[config.mk]
export PLATFORM = ihp-sg13g2
export DESIGN_NAME = m_store_buf_flat
export DESIGN_NICKNAME = d
export VERILOG_FILES = /design/src/rtl/m_store_buf_pkg.sv /design/src/rtl/m_store_buf_if.sv /design/src/rtl/m_store_buf_be_gen.sv /design/src/rtl/m_store_buf.sv /design/src/flat_wrapper.sv
export SDC_FILE = /design/constraint.sdc
export NUM_CORES = 1
export LEC_CHECK = 0
export BUFFER_PORTS_ARGS = -buffer_cell sg13g2_buf_4
export CAP_MARGIN = 20
export CORE_ASPECT_RATIO = 0.5
export CORE_MARGIN = 24
export CORE_UTILIZATION = 32
export CTS_BUF_LIST = sg13g2_buf_16
export CTS_CLUSTER_DIAMETER = 30
export DETAILED_ROUTE_END_ITERATION = 8
export GPL_ROUTABILITY_DRIVEN = 1
export SLEW_MARGIN = 40
export SYNTH_ARGS = -nofsm -noshare
export SYNTH_HDL_FRONTEND = slang
export SYNTH_HIERARCHICAL = 1
export SYNTH_SLANG_ARGS = --single-unit
export TNS_END_PERCENT = 5
[constraint.sdc]
create_clock -name clk -period 3.8 [get_ports clk]
set_input_delay 0.38 -clock clk [delete_from_list [all_inputs] [get_ports clk]]
set_output_delay 0.38 -clock clk [all_outputs]
set_load 0.05 [all_outputs]
[src/rtl/m_store_buf_pkg.sv]
// Shared store-path definitions: operation codes common with the load extender,
// and the layout of one store-buffer entry.
package m_store_buf_pkg;

    localparam logic [4:0] OP_W = 5'd0;
    localparam logic [4:0] OP_H = 5'd1;
    localparam logic [4:0] OP_B = 5'd2;

    typedef struct packed {
        logic [31:0] waddr;
        logic [31:0] wdata;
        logic [3:0]  be;
    } st_entry_t;

    function automatic logic [31:0] word_addr(input logic [31:0] addr);
        return {addr[31:2], 2'b00};
    endfunction

endpackage

[src/rtl/m_store_buf_if.sv]
// Store request port (pipeline -> buffer) and memory write port (buffer -> memory),
// both valid/ready handshakes.
interface m_store_req_if;
    logic        st_valid;
    logic        st_ready;
    logic [4:0]  st_op;
    logic [31:0] st_addr;
    logic [31:0] st_data;

    modport master (output st_valid, st_op, st_addr, st_data, input st_ready);
    modport slave  (input st_valid, st_op, st_addr, st_data, output st_ready);
endinterface

interface m_store_mem_if;
    logic        mem_wvalid;
    logic        mem_wready;
    logic [31:0] mem_waddr;
    logic [31:0] mem_wdata;
    logic [3:0]  mem_wbe;

    modport master (output mem_wvalid, mem_waddr, mem_wdata, mem_wbe, input mem_wready);
    modport slave  (input mem_wvalid, mem_waddr, mem_wdata, mem_wbe, output mem_wready);
endinterface

[src/rtl/m_store_buf_be_gen.sv]
// Byte-enable and lane-replicated write data generation for sw/sh/sb,
// plus alignment and op-code validity.
import m_store_buf_pkg::*;

module m_be_gen (
    input  logic [4:0]  st_op,
    input  logic [1:0]  addr,
    input  logic [31:0] st_data,
    output logic [3:0]  be,
    output logic [31:0] wdata,
    output logic        aligned,
    output logic        op_ok
);

    always_comb begin
        be      = 4'b0000;
        wdata   = 32'h0;
        aligned = 1'b0;
        op_ok   = 1'b1;
        case (st_op)
            OP_W: begin
                be      = 4'b1111;
                wdata   = st_data;
                aligned = (addr == 2'b00);
            end
            OP_H: begin
                be      = addr[1] ? 4'b1100 : 4'b0011;
                wdata   = {2{st_data[15:0]}};
                aligned = ~addr[0];
            end
            OP_B: begin
                be      = 4'b0001 << addr;
                wdata   = {4{st_data[7:0]}};
                aligned = 1'b1;
            end
            default: op_ok = 1'b0;
        endcase
    end

endmodule

[src/rtl/m_store_buf.sv]
// M-stage store buffer: encodes stores, queues them in order and drains them
// to data memory; flags misaligned stores.
import m_store_buf_pkg::*;

module m_store_buf #(
    parameter int DEPTH = 2,
    parameter int CNT_W = 2
) (
    input  logic             clk,
    input  logic             reset,
    m_store_req_if.slave     req,
    m_store_mem_if.master    mem,
    output logic             misalign_exc,
    output logic             buf_empty,
    output logic [CNT_W-1:0] buf_count
);

    localparam int PTR_W = (DEPTH > 1) ? $clog2(DEPTH) : 1;
    localparam logic [CNT_W-1:0] FULL = CNT_W'(DEPTH);

    st_entry_t        entries [DEPTH];
    st_entry_t        head;
    logic [PTR_W-1:0] rd_ptr;
    logic [PTR_W-1:0] wr_ptr;
    logic [CNT_W-1:0] count;

    logic [3:0]  be;
    logic [31:0] wdata;
    logic        aligned;
    logic        op_ok;
    logic        attempt;
    logic        push;
    logic        pop;

    m_be_gen u_be_gen (
        .st_op   (req.st_op),
        .addr    (req.st_addr[1:0]),
        .st_data (req.st_data),
        .be      (be),
        .wdata   (wdata),
        .aligned (aligned),
        .op_ok   (op_ok)
    );

    // Ready depends only on count, so a same-cycle pop never opens a full buffer.
    assign req.st_ready = (count != FULL);
    assign attempt      = req.st_valid & req.st_ready & op_ok;
    assign push         = attempt & aligned;
    assign pop          = mem.mem_wvalid & mem.mem_wready;

    assign head           = entries[rd_ptr];
    assign mem.mem_wvalid = (count != '0);
    assign mem.mem_waddr  = head.waddr;
    assign mem.mem_wdata  = head.wdata;
    assign mem.mem_wbe    = head.be;
    assign buf_empty      = (count == '0);
    assign buf_count      = count;

    always_ff @(posedge clk or posedge reset) begin
        if (reset) begin
            count        <= '0;
            rd_ptr       <= '0;
            wr_ptr       <= '0;
            misalign_exc <= 1'b0;
            for (int i = 0; i < DEPTH; i++) begin
                entries[i] <= '0;
            end
        end else begin
            misalign_exc <= attempt & ~aligned;
            if (push) begin
                entries[wr_ptr] <= '{waddr: word_addr(req.st_addr), wdata: wdata, be: be};
                wr_ptr          <= wr_ptr + 1'b1;
            end
            if (pop) begin
                rd_ptr <= rd_ptr + 1'b1;
            end
            case ({push, pop})
                2'b10:   count <= count + 1'b1;
                2'b01:   count <= count - 1'b1;
                default: count <= count;
            endcase
        end
    end

endmodule

[src/flat_wrapper.sv]
// flat-port wrapper written by rule: the top's interface ports become plain ports
module m_store_buf_flat 
#(
    parameter int DEPTH = 2,
    parameter int CNT_W = 2
)
  (clk, reset, misalign_exc, buf_empty, buf_count, req_st_valid, req_st_op, req_st_addr, req_st_data, req_st_ready, mem_mem_wvalid, mem_mem_waddr, mem_mem_wdata, mem_mem_wbe, mem_mem_wready);
  m_store_req_if req_i ();
  m_store_mem_if mem_i ();
  input  logic clk;
  input  logic reset;
  output logic misalign_exc;
  output logic buf_empty;
  output logic [CNT_W-1:0] buf_count;
  input wire logic [$bits(req_i.st_valid)-1:0] req_st_valid;
  input wire logic [$bits(req_i.st_op)-1:0] req_st_op;
  input wire logic [$bits(req_i.st_addr)-1:0] req_st_addr;
  input wire logic [$bits(req_i.st_data)-1:0] req_st_data;
  output wire logic [$bits(req_i.st_ready)-1:0] req_st_ready;
  output wire logic [$bits(mem_i.mem_wvalid)-1:0] mem_mem_wvalid;
  output wire logic [$bits(mem_i.mem_waddr)-1:0] mem_mem_waddr;
  output wire logic [$bits(mem_i.mem_wdata)-1:0] mem_mem_wdata;
  output wire logic [$bits(mem_i.mem_wbe)-1:0] mem_mem_wbe;
  input wire logic [$bits(mem_i.mem_wready)-1:0] mem_mem_wready;
  assign req_i.st_valid = req_st_valid;
  assign req_i.st_op = req_st_op;
  assign req_i.st_addr = req_st_addr;
  assign req_i.st_data = req_st_data;
  assign req_st_ready = req_i.st_ready;
  assign mem_mem_wvalid = mem_i.mem_wvalid;
  assign mem_mem_waddr = mem_i.mem_waddr;
  assign mem_mem_wdata = mem_i.mem_wdata;
  assign mem_mem_wbe = mem_i.mem_wbe;
  assign mem_i.mem_wready = mem_mem_wready;
  m_store_buf #(.DEPTH(DEPTH), .CNT_W(CNT_W)) u_core (.clk(clk), .reset(reset), .req(req_i), .mem(mem_i), .misalign_exc(misalign_exc), .buf_empty(buf_empty), .buf_count(buf_count));
endmodule
## Word-level counts from Yosys, hierarchy flattened

Cells that the tools add are included.

| storage, ports and cells | value |
|---|---|
| input port bits | 73 |
| bits in registers | 141 |

| cells by class | value |
|---|---|
| reduce and logical (&&, ||, !) cells | 7 |
| mux-type cells | 12 |
| shift-type cells | 1 |
| eq/ne operators | 5 |
| bitwise operators | 9 |
| magnitude comparators | 3 |
| add/sub/neg operators | 4 |

Operators with widths:

| cell | number |
|---|---|
| 68-bit 2-to-1 mux | 4 |
| 136-bit bitwise mux | 1 |
| 32-bit one-hot mux with 3 select lines | 1 |
| 68-bit demux with 1-bit select | 1 |
| 4-bit one-hot mux with 3 select lines | 1 |
| 1-bit bitwise AND | 5 |
| 5-bit by 1-bit == test with 1-bit output, second input constant | 1 |
| 5-bit by 2-bit == test with 1-bit output, second input constant | 1 |
| 5-bit zero test | 1 |
| 2-bit greater-or-equal comparator, second input constant | 2 |
| 2-bit zero test | 2 |
| 4-bit 2-to-1 mux | 1 |
| 1-bit inverter with 2-bit output | 2 |
| 2-bit one-hot mux with 2 select lines | 1 |
| 2-bit nonzero test | 2 |
| 1-bit by 2-bit << shifter with 4-bit output, first input constant | 1 |
| 1-bit one-hot mux with 3 select lines | 1 |
| 3-bit OR reduction | 1 |
| 1-bit adder, second input constant | 2 |
| 2-bit by 1-bit adder with 2-bit output, second input constant | 1 |
| 2-bit by 1-bit == test with 1-bit output, second input constant | 1 |
| 2-bit == test, second input constant | 1 |
| 2-bit by 1-bit less-than comparator with 1-bit output, second input constant | 1 |
| 2-bit inequality test, second input constant | 1 |
| other kinds (4) | 5 |

## Logic depth before layout (Yosys ltp)

| logic depth | value |
|---|---|
| word-level depth | 7 |
| gate-level depth with buffers | 11 |
| gate-level depth less buffers | 6 |

## By module

The synthesis kept the hierarchy.

Modules (own cells, without submodules):

| module | cells each | area an instance (um2) | times used |
|---|---|---|---|
| m_store_buf | 389 | 11236.6 | 1 |
| m_be_gen | 110 | 1030.3 | 1 |

## Least setup slack after synthesis

No wires, ideal clock.

| timing | value |
|---|---|
| path kind | input -> register |
| start | input req_st_op[2] |
| end | register u_core/entries[71] (netlist bit) |
| buffers on the path | 5 |
| stages on the path | 11 |
| required time | 3678 ps |
| setup slack | 2126 ps |
| library setup time | 122 ps |
| arrival | 1552 ps |
| path through | or3_1 > buf_4 > a21oi_2 > and2_1 > nand3_1 > buf_4 > nor3_2 > buf_8 > buf_16 > buf_16 > mux2_1 |

| on the way | value |
|---|---|
| word-level cells in the longest chain between the ends | 5 |
| elaborated cells on any way between the ends | 10 |
| those cells by class | eq/ne (2); mux (4); bitwise (2); reduce/logical (2) |

Ends and longest elaborated chain:

| element | line | source |
|---|---|---|
| start, declared | flat_wrapper.sv:16 | `input wire logic [$bits(req_i.st_op)-1:0] req_st_op;` |
| 5-bit by 2-bit == test with 1-bit output, or another cell as far along | m_store_buf_be_gen.sv:20 | `case (st_op)` |
| 3-bit OR reduction (no source line) * | -- |  |
| 1-bit 2-to-1 mux * | m_store_buf_be_gen.sv:20 |  |
| net u_core.op_ok | m_store_buf.sv:30 | `logic op_ok;` |
| 1-bit bitwise AND * | m_store_buf.sv:47 | `assign attempt = req.st_valid & req.st_ready & op_ok;` |
| 1-bit bitwise AND * | m_store_buf.sv:48 | `assign push = attempt & aligned;` |
| end signal, assigned by index | m_store_buf.sv:71 | `entries[wr_ptr] <= '{waddr: word_addr(req.st_addr), wdata: wdata, be: be};` |
| end, declared | m_store_buf.sv:21 | `st_entry_t entries [DEPTH];` |

The timed path passes the listed nets; every way through them passes the cells marked *.
A chain may end at the register's enable or synchronous reset.

## Worst setup path in the final report

| timing | value |
|---|---|
| start | input req_st_op[2] |
| end | register u_core/entries[106] (netlist bit) |

The elaborated chain is that of the path after synthesis.

==> flow_summary.yaml <==
outcome:
  status: "complete, but fails checks"
  violations: "max-fanout violations"
timing:
  fmax_mhz: 433
  skew_ns: 0.0127
  period_share: 0.607
  tightestPinTransition_ns: 0.416
  setup_viol: 0
  period_minus_slack_ns: 2.31
  fanout_violations: 1
  slew_viol_final: 0
  whs_ns: 0.290
  hold_viol: 0
  timing.slew.headroom: 0.834
  rsz0062_at_grt: "false"
  tns_ns: 0
logic_synthesis:
  yosys_warnings: 5
  syn_area_per_cell_um2: 24.6
  synthTopCellsByArea: "dfrbpq_1 (55%), mux2_1 (29%), buf_16 (3.3%)"
  synth_seq_area_share: 0.547
  synth_commonest_cells: "mux2_1 (199), dfrbpq_1 (137), and2_1 (26)"
  synth_ff_type: "dfrbpq_1"
  ys_types: 31
  yosys.area.top_type_share: 0.547
  synth_seq_cells: 137
  syn_area_um2: 12300
  synth.largest_area_cell: "dfrbpq_1"
  yosysMostFrequentCell: "mux2_1"
  postSynthCellCount: 499
placement:
  dp_cells: 671
  dp_hpwl_um: 19900
  io_buffers: 144
  place_congestion: 0.477
critical_path:
  reg2reg_depth: 6
  worstPathArrival_ns: 2.47
  startpoint_type: "input port"
  criticalPathCategory: "in2reg"
  critPathCaptureType: "register"
  critical_path_required_ns: 3.97
  critPathMaxFanout: 8
clock_network:
  root_buffer: "buf_16"
  clk_latency_ns: 0.29
  clockBufferDepth: 3
  cts_setup_buffers: 0
  cts_hold_buf: 0
  cts_resized: 0
  cts_sinks: 137
  cts_tree: "built"
  cts.clk_slew.worst_paths_ns: 0.02
  cts-buffers-inserted: 49
  htreeDepth: 5
floorplan:
  start_util: 0.335
  die_height_um: 186
  io_pins: 147
  n_tap_cell: 0
  rows: 35
  dieArea_um2: 60600
  fp.coreArea_um2: 36600
  fp.dieW_um: 325
detailed_routing:
  firstDrtPassIters: 4
  post_drt_via_cell_ratio: 6.01
  drc: 0
  drt-total-wl_um: 25100
  num_vias: 4383
  ant_nets: 0
  wl_per_cell_um: 34.5
  drt_iter0_drc: 178
global_route:
  grt_max_degree: 17
  antenna_found_initial: 0
  grt_pass1_vias: 5024
  grt_pass1_wl_um: 38300
  grt_remaining_overflow: 0
  grt_util_all_layers: 0.0551
final_layout:
  diodes: 0
  finalNonFillerCells: 729
  utilization: 0.446
  area_growth_pct: 33.1
  drive_gt1_frac: 0.277
  fin_nets: 795
power_and_ir_drop:
  peakVddDrop_mv: 3.10
  power_per_cell_area_nw_per_um2: 298
  cellLeakagePower_nw: 1430
worst_hold_path:
  min_path_cells: 3
  min_path_type: "in2reg"
run:
  drv_cap: 0
[final cells by class]
class | instances | area [um^2]
Tie cell | 2 | 14.5
Fill cell | 2029 | 20300
Multi-Input combinational cell | 319 | 4740
Clock inverter | 9 | 49.0
Sequential cell | 137 | 6710
Inverter | 7 | 45.4
Clock buffer | 49 | 2220
Timing Repair Buffer | 206 | 2540
[path summary, 6_finish.rpt]
path / to / slack [ns] / start
min: u_core/misalign_exc / 0.29 / req_st_valid
max in group asynchronous: u_core/entries[123] / 2.44 / reset
max: u_core/entries[106] / 1.49 / req_st_op[2]
max reg2reg: u_core/entries[106] / 2.19 / u_core/buf_count[1]
min in group asynchronous: u_core/entries[73] / 0.45 / reset
min reg2reg: u_core/entries[97] / 0.31 / u_core/entries[97]
[layer usage]
layer,wire length [um],part of all wire,vias to the layer above,track usage
Metal5,0,0,-,0
Metal4,150,0.0060,0,0
Metal3,9600,0.38,28,0.0788
Metal2,15400,0.61,2016,0.151
Metal1,-,-,2339,-
[placed cells by master (no fill, tap or decap), drive strengths merged]
cell	instances
buf	255
mux2	199
dfrbpq	137
and2	26
a21oi	22
o21ai	21
inv	16
nand3	11
nor2	11
a22oi	8
nand2	5
nor2b	4
nor3	3
nand2b	2
tielo	2
and3	1
a21o	1
or2	1
nand3b	1
xnor2	1
or3	1
or4	1
[stage by stage]
step	setup slack, ns	instance area (um^2)	total power [W]
floorplan	0.873	12300	0.00226
global placement	1.28	14100	0.00238
detailed placement	1.21	14100	0.00238
CTS	1.50	16300	0.00489
global route	1.31	16300	0.00499
finish	1.49	16300	0.00487
[power by group]
group	total (W)	internal, W	switching, W
registers	0.00202	0.00200	0.0000126
clock network	0.00250	0.00187	0.000630
logic	0.000351	0.000177	0.000174
total	0.00487	0.00405	0.000817
[cells by family after synthesis]
family,after synthesis,share of synthesized area
other cells,1,0.000592
simple gates,67,0.0503
mux,199,0.294
xor+xnor,1,0.00118
compound gates,52,0.0404
flops,137,0.547
buf+inv,42,0.0661
[critical path: stages]
cell	delay (ns)
buf_4	0.06
or3_1	0.24
a21oi_2	0.14
buf_1	0.16
and2_1	0.14
nand3_1	0.22
nor3_2	0.23
buf_1	0.17
buf_1	0.23
buf_1	0.28
mux2_1	0.22
[registers in the layout (all words and copies together) (netlist names)]
signal and count:
u_core/entries 132, u_core/rd_ptr 1, u_core/buf_count 2, u_core/wr_ptr 1
u_core/misalign_exc 1
Power figures use the tool's default switching activity.
